`config.mk`:
```
export PLATFORM = ihp-sg13g2
export DESIGN_NAME = data_mem_arbiter
export DESIGN_NICKNAME = d
export VERILOG_FILES = /design/src/rtl/data_mem_arbiter_pkg.sv /design/src/rtl/data_mem_arbiter_mux.sv /design/src/rtl/data_mem_arbiter.sv
export SDC_FILE = /design/constraint.sdc
export NUM_CORES = 1
export LEC_CHECK = 0
export BUFFER_PORTS_ARGS = -buffer_cell sg13g2_buf_4
export CAP_MARGIN = 20
export CORE_UTILIZATION = 47
export DETAILED_ROUTE_END_ITERATION = 8
export PLACE_DENSITY = 0.91
export SLEW_MARGIN = 40
export SYNTH_ARGS = -nofsm -noshare
export SYNTH_HDL_FRONTEND = slang
export SYNTH_HIERARCHICAL = 1
export SYNTH_SLANG_ARGS = --single-unit
```
`constraint.sdc`:
```
create_clock -name clk -period 2.5 [get_ports clk]
set_input_delay 0.375 -clock clk [delete_from_list [all_inputs] [get_ports clk]]
set_output_delay 0.375 -clock clk [all_outputs]
set_load 0.05 [all_outputs]
```
`src/rtl/data_mem_arbiter_pkg.sv`:
```
// data_mem_arbiter_pkg: shared constants and state encoding for the data memory arbiter
package data_mem_arbiter_pkg;
    localparam int IO_SEL_BIT    = 15;
    localparam int MAX_WAIT_DEF  = 4;
    localparam int BURST_MAX_DEF = 8;
    typedef enum logic {IDLE = 1'b0, DMA_BURST = 1'b1} state_t;
endpackage

```
`src/rtl/data_mem_arbiter_mux.sv`:
```
// arb_port_mux: steers the granted port onto the shared memory/IO bus and decodes bit 15
module arb_port_mux
    import data_mem_arbiter_pkg::*;
(
    input  logic        cpu_gnt,
    input  logic        dma_gnt,
    input  logic        cpu_we,
    input  logic [15:0] cpu_addr,
    input  logic [15:0] cpu_wdata,
    input  logic        dma_we,
    input  logic [15:0] dma_addr,
    input  logic [15:0] dma_wdata,
    output logic [15:0] mem_addr,
    output logic [15:0] mem_wdata,
    output logic        mem_we,
    output logic        mem_re,
    output logic        io_we,
    output logic        io_re
);
    logic any_gnt, we, is_io;
    assign mem_addr  = dma_gnt ? dma_addr : cpu_addr;
    assign mem_wdata = dma_gnt ? dma_wdata : cpu_wdata;
    assign we        = dma_gnt ? dma_we : cpu_we;
    assign any_gnt   = cpu_gnt | dma_gnt;
    assign is_io     = mem_addr[IO_SEL_BIT];
    assign mem_we    = any_gnt & we & ~is_io;
    assign mem_re    = any_gnt & ~we & ~is_io;
    assign io_we     = any_gnt & we & is_io;
    assign io_re     = any_gnt & ~we & is_io;
endmodule

```
`src/rtl/data_mem_arbiter.sv`:
```
// data_mem_arbiter: CPU-priority arbiter with DMA starvation guard and bounded burst lock
module data_mem_arbiter
    import data_mem_arbiter_pkg::*;
#(
    parameter int MAX_WAIT  = MAX_WAIT_DEF,
    parameter int BURST_MAX = BURST_MAX_DEF,
    parameter int CW        = 4
) (
    input  logic        clk,
    input  logic        rst,
    input  logic        cpu_req,
    input  logic        cpu_we,
    input  logic [15:0] cpu_addr,
    input  logic [15:0] cpu_wdata,
    output logic        cpu_gnt,
    output logic [15:0] cpu_rdata,
    output logic        cpu_rvalid,
    input  logic        dma_req,
    input  logic        dma_we,
    input  logic [15:0] dma_addr,
    input  logic [15:0] dma_wdata,
    input  logic        dma_last,
    output logic        dma_gnt,
    output logic [15:0] dma_rdata,
    output logic        dma_rvalid,
    output logic [15:0] mem_addr,
    output logic [15:0] mem_wdata,
    output logic        mem_we,
    output logic        mem_re,
    input  logic [15:0] mem_rdata,
    output logic        io_we,
    output logic        io_re,
    input  logic [15:0] io_rdata
);
    state_t        state_q, state_d;
    logic [CW-1:0] wait_q, wait_d, beat_q, beat_d;
    logic [15:0]   cpu_rdata_q, dma_rdata_q, rd_data;
    logic          cpu_rvalid_q, dma_rvalid_q;

    arb_port_mux u_mux (
        .cpu_gnt(cpu_gnt), .dma_gnt(dma_gnt),
        .cpu_we(cpu_we), .cpu_addr(cpu_addr), .cpu_wdata(cpu_wdata),
        .dma_we(dma_we), .dma_addr(dma_addr), .dma_wdata(dma_wdata),
        .mem_addr(mem_addr), .mem_wdata(mem_wdata),
        .mem_we(mem_we), .mem_re(mem_re), .io_we(io_we), .io_re(io_re)
    );

    assign rd_data = mem_addr[IO_SEL_BIT] ? io_rdata : mem_rdata;

    // beat_cnt counts beats already granted, so the IDLE grant is beat 1 of the burst
    always_comb begin
        state_d = state_q;
        beat_d  = beat_q;
        cpu_gnt = 1'b0;
        dma_gnt = 1'b0;
        if (!rst) begin
            if (state_q == IDLE) begin
                dma_gnt = dma_req && (wait_q == CW'(MAX_WAIT) || !cpu_req);
                cpu_gnt = cpu_req && !dma_gnt;
                if (dma_gnt && !dma_last && BURST_MAX > 1) begin
                    state_d = DMA_BURST;
                    beat_d  = CW'(1);
                end
            end else begin
                dma_gnt = dma_req;
                beat_d  = beat_q + CW'(1);
                if (!dma_req || dma_last || beat_d == CW'(BURST_MAX)) begin
                    state_d = IDLE;
                    beat_d  = '0;
                end
            end
        end
        wait_d = dma_gnt ? '0 : (dma_req && wait_q != CW'(MAX_WAIT)) ? wait_q + CW'(1) : wait_q;
    end

    always_ff @(posedge clk) begin
        if (rst) begin
            state_q      <= IDLE;
            wait_q       <= '0;
            beat_q       <= '0;
            cpu_rdata_q  <= '0;
            dma_rdata_q  <= '0;
            cpu_rvalid_q <= 1'b0;
            dma_rvalid_q <= 1'b0;
        end else begin
            state_q      <= state_d;
            wait_q       <= wait_d;
            beat_q       <= beat_d;
            cpu_rvalid_q <= cpu_gnt && !cpu_we;
            dma_rvalid_q <= dma_gnt && !dma_we;
            if (cpu_gnt && !cpu_we) cpu_rdata_q <= rd_data;
            if (dma_gnt && !dma_we) dma_rdata_q <= rd_data;
        end
    end

    assign cpu_rdata  = cpu_rdata_q;
    assign dma_rdata  = dma_rdata_q;
    assign cpu_rvalid = cpu_rvalid_q;
    assign dma_rvalid = dma_rvalid_q;
endmodule
```
`ihp-sg13g2_excerpts/config.mk`:
```
# Some lines of ihp-sg13g2/config.mk
# The design's config.mk overrides what is set with ?=.
export DONT_USE_CELLS += \
sg13g2_lgcp_1 \
sg13g2_sighold \
sg13g2_slgcp_1 \
sg13g2_dfrbp_2
export MIN_ROUTING_LAYER    ?= Metal2
export MAX_ROUTING_LAYER    ?= Metal5
```
`ihp-sg13g2_excerpts/tech.lef`:
```
# Some lines of ihp-sg13g2/lef/sg13g2_tech.lef
LAYER Metal1
  TYPE ROUTING ;
  DIRECTION HORIZONTAL ;
  PITCH 0.42 ;
  WIDTH 0.16 ;
END Metal1
LAYER Metal2
  TYPE ROUTING ;
  DIRECTION VERTICAL ;
  PITCH 0.48 ;
  WIDTH 0.20 ;
END Metal2
LAYER Metal3
  TYPE ROUTING ;
  DIRECTION HORIZONTAL ;
  PITCH 0.42 ;
  WIDTH 0.20 ;
END Metal3
LAYER Metal4
  TYPE ROUTING ;
  DIRECTION VERTICAL ;
  PITCH 0.48 ;
  WIDTH 0.20 ;
END Metal4
LAYER Metal5
  TYPE ROUTING ;
  DIRECTION HORIZONTAL ;
  PITCH 0.42 ;
  WIDTH 0.20 ;
END Metal5
# Some lines of ihp-sg13g2/lef/sg13g2_stdcell.lef
SITE CoreSite
  CLASS CORE ;
  SIZE 0.48 BY 3.78 ;
END CoreSite
```
`ihp-sg13g2_excerpts/setRC.tcl`:
```
# Some lines of ihp-sg13g2/setRC.tcl
# Resistance in kohm and capacitance in pF, per um of wire. Final timing uses extracted values instead.
set_layer_rc -layer Metal2 -resistance 2.53519E-03 -capacitance 1.69121E-04
set_layer_rc -layer Metal3 -resistance 1.54329E-03 -capacitance 1.82832E-04
set_layer_rc -layer Metal4 -resistance 6.31424E-04 -capacitance 1.66454E-04
set_layer_rc -layer Metal5 -resistance 6.84051E-04 -capacitance 8.57431E-05
set_wire_rc -signal -resistance 2.07259E-03 -capacitance 1.73072E-04
set_wire_rc -clock -resistance 2.48603E-03 -capacitance 1.44812E-04
```
`ihp-sg13g2_excerpts/cells.lib`:
```
/* Excerpt of the cell library that the flow read, with its values unchanged. Cells: for some kinds
   of gate, the type with the most total area after synthesis. It also covers part of the worst
   setup path after synthesis. Some of that path's arcs have their delay table, in full. The other
   tables are samples, cut to their first index points. Everything else is left out. */
/* ihp-sg13g2/lib/sg13g2_stdcell_typ_1p20V_25C.lib */
library (sg13g2_stdcell_typ_1p20V_25C) {
  delay_model : table_lookup;
  capacitive_load_unit (1,pf);
  leakage_power_unit : "1pW";
  time_unit : "1ns";
  voltage_unit : "1V";
  nom_temperature : 25;
  nom_voltage : 1.2;
  operating_conditions (sg13g2_stdcell_typ_1p20V_25C) {
    process : 1;
    temperature : 25;
    voltage : 1.2;
  }
  power_lut_template (POWER_7x7ds1) {
    variable_1 : input_transition_time;
    variable_2 : total_output_net_capacitance;
  }
  lu_table_template (TIMING_DELAY_7x7ds1) {
    variable_1 : input_net_transition;
    variable_2 : total_output_net_capacitance;
  }
  power_lut_template (passive_POWER_7x1ds1) {
    variable_1 : input_transition_time;
  }
  cell (sg13g2_a21oi_1) {
    area : 9.072;
    cell_leakage_power : 114.477;
    pin (Y) {
      direction : "output";
      function : "!((A1*A2)+B1)";
    }
    pin (A1) {
      direction : "input";
      capacitance : 0.00301392;
    }
    pin (A2) {
      direction : "input";
      capacitance : 0.00304949;
    }
    pin (B1) {
      direction : "input";
      capacitance : 0.00287829;
    }
  }
  cell (sg13g2_buf_16) {
    area : 45.36;
    cell_leakage_power : 1385.39;
    pin (X) {
      direction : "output";
      function : "A";
    }
    pin (A) {
      direction : "input";
      capacitance : 0.0170499;
    }
  }
  cell (sg13g2_buf_2) {
    area : 9.072;
    pin (X) {
      direction : "output";
      function : "A";
      timing () {
        related_pin : "A";
        timing_sense : positive_unate;
        timing_type : combinational;
        cell_fall (TIMING_DELAY_7x7ds1) {
          index_1 ("0.0186, 0.0966, 0.174, 0.3294, 0.6408, 1.263, 2.5074");
          index_2 ("0.001, 0.0468, 0.078, 0.1296, 0.216, 0.36, 0.6");
          values ( \
            "0.0610477, 0.122568, 0.157706, 0.215185, 0.311077, 0.470558, 0.736255", \
            "0.0973287, 0.160149, 0.195372, 0.252816, 0.348678, 0.508213, 0.773823", \
            "0.121182, 0.185907, 0.221283, 0.278717, 0.374545, 0.533945, 0.799671", \
            "0.154834, 0.224317, 0.259635, 0.317004, 0.4127, 0.572011, 0.837483", \
            "0.200369, 0.278554, 0.314848, 0.371552, 0.466412, 0.625818, 0.890958", \
            "0.25536, 0.348347, 0.386094, 0.442896, 0.537948, 0.696205, 0.961124", \
            "0.323575, 0.436744, 0.478766, 0.539276, 0.635419, 0.794093, 1.05872" \
          );
        }
      }
    }
    pin (A) {
      direction : "input";
      capacitance : 0.00261926;
    }
  }
  cell (sg13g2_dfrbpq_1) {
    area : 48.9888;
    cell_leakage_power : 510.516;
    pin (Q) {
      direction : "output";
      function : "IQ";
    }
    pin (CLK) {
      direction : "input";
      capacitance : 0.00276968;
      internal_power () {
        rise_power (passive_POWER_7x1ds1) {
          index_1 ("0.0186, 0.0966, 0.174");
          values ( \
            "0.0110468, 0.0106605, 0.0106869" \
          );
        }
      }
    }
    pin (D) {
      direction : "input";
      capacitance : 0.00141962;
    }
    pin (RESET_B) {
      direction : "input";
      capacitance : 0.00508666;
    }
    ff (IQ,IQN) {
      clear : "RESET_B'";
      clocked_on : "CLK";
      next_state : "D";
    }
  }
  cell (sg13g2_mux2_1) {
    area : 18.144;
    cell_leakage_power : 246.339;
    pin (X) {
      direction : "output";
      function : "(!S*A0)+(S*A1)";
      internal_power () {
        related_pin : "S";
        rise_power (POWER_7x7ds1) {
          index_1 ("0.0186, 0.0966");
          index_2 ("0.001, 0.0234");
          values ( \
            "0.00907677, 0.00945737", \
            "0.00898543, 0.00934673" \
          );
        }
      }
    }
    pin (A0) {
      direction : "input";
      capacitance : 0.00278055;
    }
    pin (A1) {
      direction : "input";
      capacitance : 0.00288461;
    }
    pin (S) {
      direction : "input";
      capacitance : 0.00505031;
    }
  }
  cell (sg13g2_nor2_1) {
    area : 7.2576;
    pin (Y) {
      direction : "output";
      function : "!(A+B)";
      timing () {
        related_pin : "A";
        timing_sense : negative_unate;
        timing_type : combinational;
        cell_rise (TIMING_DELAY_7x7ds1) {
          index_1 ("0.0186, 0.0966, 0.174, 0.3294, 0.6408, 1.263, 2.5074");
          index_2 ("0.001, 0.0234, 0.039, 0.0648, 0.108, 0.18, 0.3");
          values ( \
            "0.0419479, 0.172917, 0.262696, 0.410879, 0.65908, 1.07259, 1.76256", \
            "0.0656106, 0.20404, 0.294121, 0.442904, 0.691418, 1.10509, 1.79543", \
            "0.078468, 0.231196, 0.322426, 0.471306, 0.720053, 1.13415, 1.82326", \
            "0.0942048, 0.278964, 0.376611, 0.528871, 0.778382, 1.19248, 1.88214", \
            "0.113173, 0.354733, 0.468592, 0.635964, 0.89528, 1.31255, 2.0027", \
            "0.138483, 0.462657, 0.607311, 0.806095, 1.09842, 1.54006, 2.23976", \
            "0.171975, 0.607649, 0.801928, 1.06065, 1.41535, 1.92632, 2.68189" \
          );
        }
      }
    }
    pin (A) {
      direction : "input";
      capacitance : 0.00304068;
    }
    pin (B) {
      direction : "input";
      capacitance : 0.00291906;
    }
  }
  cell (sg13g2_nor2b_1) {
    area : 9.072;
    cell_leakage_power : 130.258;
    pin (Y) {
      direction : "output";
      function : "!(A+!B_N)";
    }
    pin (A) {
      direction : "input";
      capacitance : 0.00292348;
    }
    pin (B_N) {
      direction : "input";
      capacitance : 0.00226593;
    }
  }
  cell (sg13g2_o21ai_1) {
    area : 9.072;
    pin (Y) {
      direction : "output";
      function : "!((A1+A2)*B1)";
      timing () {
        related_pin : "A1";
        timing_sense : negative_unate;
        timing_type : combinational;
        cell_fall (TIMING_DELAY_7x7ds1) {
          index_1 ("0.0186, 0.0966, 0.174, 0.3294, 0.6408, 1.263, 2.5074");
          index_2 ("0.001, 0.0234, 0.039, 0.0648, 0.108, 0.18, 0.3");
          values ( \
            "0.0463427, 0.141384, 0.206096, 0.312835, 0.491527, 0.788969, 1.28459", \
            "0.0732122, 0.176555, 0.241735, 0.348663, 0.527427, 0.824863, 1.32033", \
            "0.089886, 0.206298, 0.274053, 0.382101, 0.560917, 0.858647, 1.35448", \
            "0.11147, 0.254549, 0.329951, 0.444608, 0.626838, 0.925009, 1.42063", \
            "0.137592, 0.328458, 0.419869, 0.550991, 0.749079, 1.05726, 1.55546", \
            "0.166737, 0.433131, 0.552685, 0.716619, 0.949946, 1.29328, 1.81636", \
            "0.199399, 0.565233, 0.732938, 0.954609, 1.25187, 1.66783, 2.264" \
          );
        }
      }
    }
    pin (A1) {
      direction : "input";
      capacitance : 0.00337155;
    }
    pin (A2) {
      direction : "input";
      capacitance : 0.0033406;
    }
    pin (B1) {
      direction : "input";
      capacitance : 0.00320963;
    }
  }
}
```
Use of the excerpt's cells after synthesis --
Instances and area:
- dfrbpq_1 | number 43, area of all instances 2106.5 um^2
- mux2_1 | number 42, area of all instances 762.0 um^2
- nor2b_1 | number 36, area of all instances 326.6 um^2
- a21oi_1 | number 21, area of all instances 190.5 um^2
- buf_16 | number 4, area of all instances 181.4 um^2
- o21ai_1 | number 9, area of all instances 81.6 um^2
- nor2_1 | number 10, area of all instances 72.6 um^2
- buf_2 | number 1, area of all instances 9.1 um^2
- types not in the excerpt (23) | number 114, area of all instances 1293.6 um^2
- total | number 280, area of all instances 5024.0 um^2

Cell delays on the worst setup path before layout --
No wires, ideal clock.
Launch: path type in2reg, input arrival 0.3750 ns
Arc by arc:
- buf_1 | pins A to X, transitions fall to fall, slew at the input 0.0000 ns, fanout 6, load capacitance 0.0151 pF, arc delay 0.0794 ns, output arrival 0.4544 ns
- buf_2 | pins A to X, transitions fall to fall, slew at the input 0.0552 ns, fanout 10, load capacitance 0.0270 pF, arc delay 0.1133 ns, output arrival 0.5677 ns
- buf_1 | pins A to X, transitions fall to fall, slew at the input 0.0540 ns, fanout 10, load capacitance 0.0296 pF, arc delay 0.1372 ns, output arrival 0.7049 ns
- nor2_1 | pins A to Y, transitions fall to rise, slew at the input 0.0984 ns, fanout 4, load capacitance 0.0848 pF, arc delay 0.5584 ns, output arrival 1.2633 ns
- buf_16 | pins A to X, transitions rise to rise, slew at the input 0.6999 ns, fanout 10, load capacitance 0.0597 pF, arc delay 0.2232 ns, output arrival 1.4865 ns
- buf_16 | pins A to X, transitions rise to rise, slew at the input 0.0558 ns, fanout 10, load capacitance 0.0419 pF, arc delay 0.0821 ns, output arrival 1.5686 ns
- o21ai_1 | pins A1 to Y, transitions rise to fall, slew at the input 0.0260 ns, fanout 6, load capacitance 0.0611 pF, arc delay 0.3010 ns, output arrival 1.8696 ns
- buf_1 | pins A to X, transitions fall to fall, slew at the input 0.3611 ns, fanout 10, load capacitance 0.0259 pF, arc delay 0.2046 ns, output arrival 2.0742 ns
- nand2b_1 | pins A_N to Y, transitions fall to fall, slew at the input 0.0920 ns, fanout 1, load capacitance 0.0030 pF, arc delay 0.1016 ns, output arrival 2.1758 ns
- a21oi_1 | pins A2 to Y, transitions fall to rise, slew at the input 0.0352 ns, fanout 2, load capacitance 0.0057 pF, arc delay 0.0890 ns, output arrival 2.2648 ns
- mux2_2 | pins A0 to X, transitions rise to rise, slew at the input 0.0851 ns, fanout 1, load capacitance 0.0014 pF, arc delay 0.1228 ns, output arrival 2.3876 ns
At the end point: arrival time 2.3876 ns, required time 2.3819 ns, setup slack -0.0058 ns

==> results.yml <==
synthesis:
  synthXorXnorAreaFrac_pct: 0.578
  synth_seq_cells: 43
  synth_comb_area_leader: "multiplexers"
  synth_compound_area_share_pct: 6.32
  synth_area_per_cell_um2: 17.9
  synth-simple-area-share_pct: 19.8
  syn-instance-count: 280
  ys_seq_area_share_pct: 41.9
  muxShareOfSynthArea_pct: 23.5
  synth_cell_types: 31
  syn-cell-area_um2: 5020
  ys.flop_type: "dfrbpq_1"
  yosys_warnings: 4
worst_hold_path:
  hp-class: "reg -> reg"
  hold_path_depth: 2
  holdCritStartpoint: "beat_q[3]"
  hold_end: "beat_q[3]"
cts:
  clkSinkCount: 43
  cts.htree.levels: 3
  cts_tree: "done"
  clk_pin_slew_ns: 0.04
  cts_setup_buffers: 0
  cts_resized: 0
  cts_buffers: 9
  clock_path_buffers: 2
  cts_root_buffer: "buf_4"
  holdBufCountCts: 0
  clk_latency_ns: 0.22
power:
  p_leak_nw: 215
  ir_drop_mv: 3.05
  p_per_area_nw_per_um2: 217
route:
  vias_per_cell: 5.16
  wl_per_cell_um: 27.1
  drc: 0
  vias: 2672
  ant_nets: 0
  drt-initial-drc-count: 214
  drt_wl_total_mm: 14.1
  first_pass_iters: 4
layout:
  nFillCells: 415
  seq_area_um2: 2110
  drive_above_1_share_pct: 40.3
  final_common_cell: "buf_4"
  nets: 618
  area_growth_pct: 56.3
  multi_input_area_um2: 2520
  mostFrequentLayoutCells: "buf_4, dfrbpq_1, tiehi"
  post-route-util_pct: 77.8
  num_antenna_cells: 0
worst_setup_path:
  cpMostUsedCell: "buf_1"
  path_class: "reg -> out"
  crit_family: "buffers and inverters"
  rr_endpoint: "cpu_rdata[11]"
  crit_chain: "or2_1 -> o21ai_1 -> nand2_1 -> nor2_2 -> buf_1 -> buf_1 -> mux2_1 -> buf_4"
  worstPathArrival_ns: 1.75
  critPathSlowestCell: "buf_1"
  rr_startpoint: "wait_q[0]"
  cpPeakStageDelay_ns: 0.25
  cp_data_required_time_ns: 2.12
  r2r.worst_path.cells: 10
  cp_num_buf_inv: 3
  cp-end-kind: "output port"
  startpoint_type: "register"
  worstPathMaxFanout: 8
  reg2reg_slack_ns: 0.76
timing:
  relSlewSlack_pct: 83.3
  max_freq_mhz: 470
  period_share_pct: 85.1
  rsz0062_at_grt: "no"
  slew_viol_final: 0
  hold_viol: 0
  tns_ns: 0
  final-setup-viol-count: 0
  skew_ns: 0.00339
  post-route-min-period_ns: 2.13
  drv_fanout: 0
  worstMarginPinSlew_ns: 0.417
global_route:
  grt_pass1_vias: 2825
  antenna_found_initial: 0
  grt_max_degree: 9
  grt_overflow: 0
  grt_usage_pct: 10.1
  grt_pass1_wl_mm: 21.4
floorplan:
  ios: 175
  rows: 26
  fp.dieH_um: 138
  initial_core_util_pct: 49.8
  die_x_um: 138
  die-area_um2: 19200
  core_um2: 10100
  tap-cell-count: 0
outcome:
  status: "complete, no violations"
placement:
  hpwlAfterDp_mm: 12.5
  portBuffers: 174
  gp_congestion: 0.630
job:
  maxCapViolCount: 0
[layout make-up]
cell class | instances | share of cell area, %
timing repair buffer | 200 | 34.6
multi-input combinational | 211 | 32.1
sequential | 43 | 26.8
tie | 43 | 3.97
clock buffer | 9 | 1.66
inverter | 7 | 0.508
clock inverter | 5 | 0.347
[registers in the layout, indices dropped and copies added, names as in the netlist]
register	flops
cpu_rvalid	1
dma_rvalid	1
cpu_rdata	16
beat_q	4
dma_rdata	16
wait_q	4
state_q	1
[cell usage after synthesis (all sizes together), types with 2 or more instances]
| cell type | instances | area share [%] |
|---|---|---|
| nand2b | 20 | 3.7 |
| or2 | 2 | 0.40 |
| xor2 | 2 | 0.58 |
| nand4 | 2 | 0.43 |
| a21oi | 21 | 3.8 |
| dfrbpq | 43 | 42 |
| nand2 | 22 | 3.2 |
| nor2b | 36 | 6.5 |
| nor2 | 11 | 1.7 |
| mux2 | 63 | 24 |
| inv | 7 | 0.79 |
| a22oi | 3 | 0.65 |
| nand3 | 8 | 1.4 |
| buf | 18 | 7.0 |
| nor4 | 5 | 1.1 |
| nor3 | 2 | 0.36 |
| o21ai | 9 | 1.6 |
[cell families after synthesis]
group / after synthesis
AOI/OAI and AO/OA: 34
xor gates and xnor gates: 2
buffers and inverters: 25
DFF: 43
muxes: 63
other: 1
and+or+nand+nor: 112
[layer usage]
metal | wire length (um) | part of all wire (%) | global-route usage (%) | up-vias
Metal1 | - | - | - | 1419
Metal2 | 8260 | 59 | 28.3 | 1200
Metal3 | 5430 | 39 | 13.7 | 53
Metal4 | 362 | 2.6 | 0.509 | 0
Metal5 | 0 | 0 | 0 | -
[where the power goes]
group / total (mW) / internal (mW) / switching (mW)
sequential: 0.977 / 0.965 / 0.0112
combinational: 0.433 / 0.215 / 0.218
clock: 0.293 / 0.138 / 0.154
total: 1.70 / 1.32 / 0.383
[worst min-delay path, stage by stage (launching register included)]
cell	delay, ns
dfrbpq_1	0.18
inv_1	0.03
a21oi_1	0.03
[per-stage QoR]
stage / power (mW) / instance area [um2] / worst slack (ns) / hold WS (ns) / instances
floorplan: 1.24 / 5330 / 0.192 / 0.246 / 322
global placement: 1.41 / 7700 / 0.621 / 0.257 / 504
detailed placement: 1.42 / 7700 / 0.542 / 0.266 / 504
CTS: 1.71 / 7850 / 0.370 / 0.279 / 518
global route: 1.77 / 7850 / 0.196 / 0.269 / 518
finish: 1.70 / 7850 / 0.372 / 0.275 / 518
[worst max-delay path by stage]
stage	cells past startpoint	endpoint	from
after floorplan	11	cpu_rdata[13]	rst
after global placement	10	cpu_rdata[11]	cpu_req
after detailed placement	9	mem_addr[10]	cpu_req
after CTS	8	mem_addr[10]	wait_q[0]
after global routing	8	mem_addr[4]	wait_q[0]
final	8	mem_addr[9]	wait_q[0]
Power figures use the tool's default switching activity.
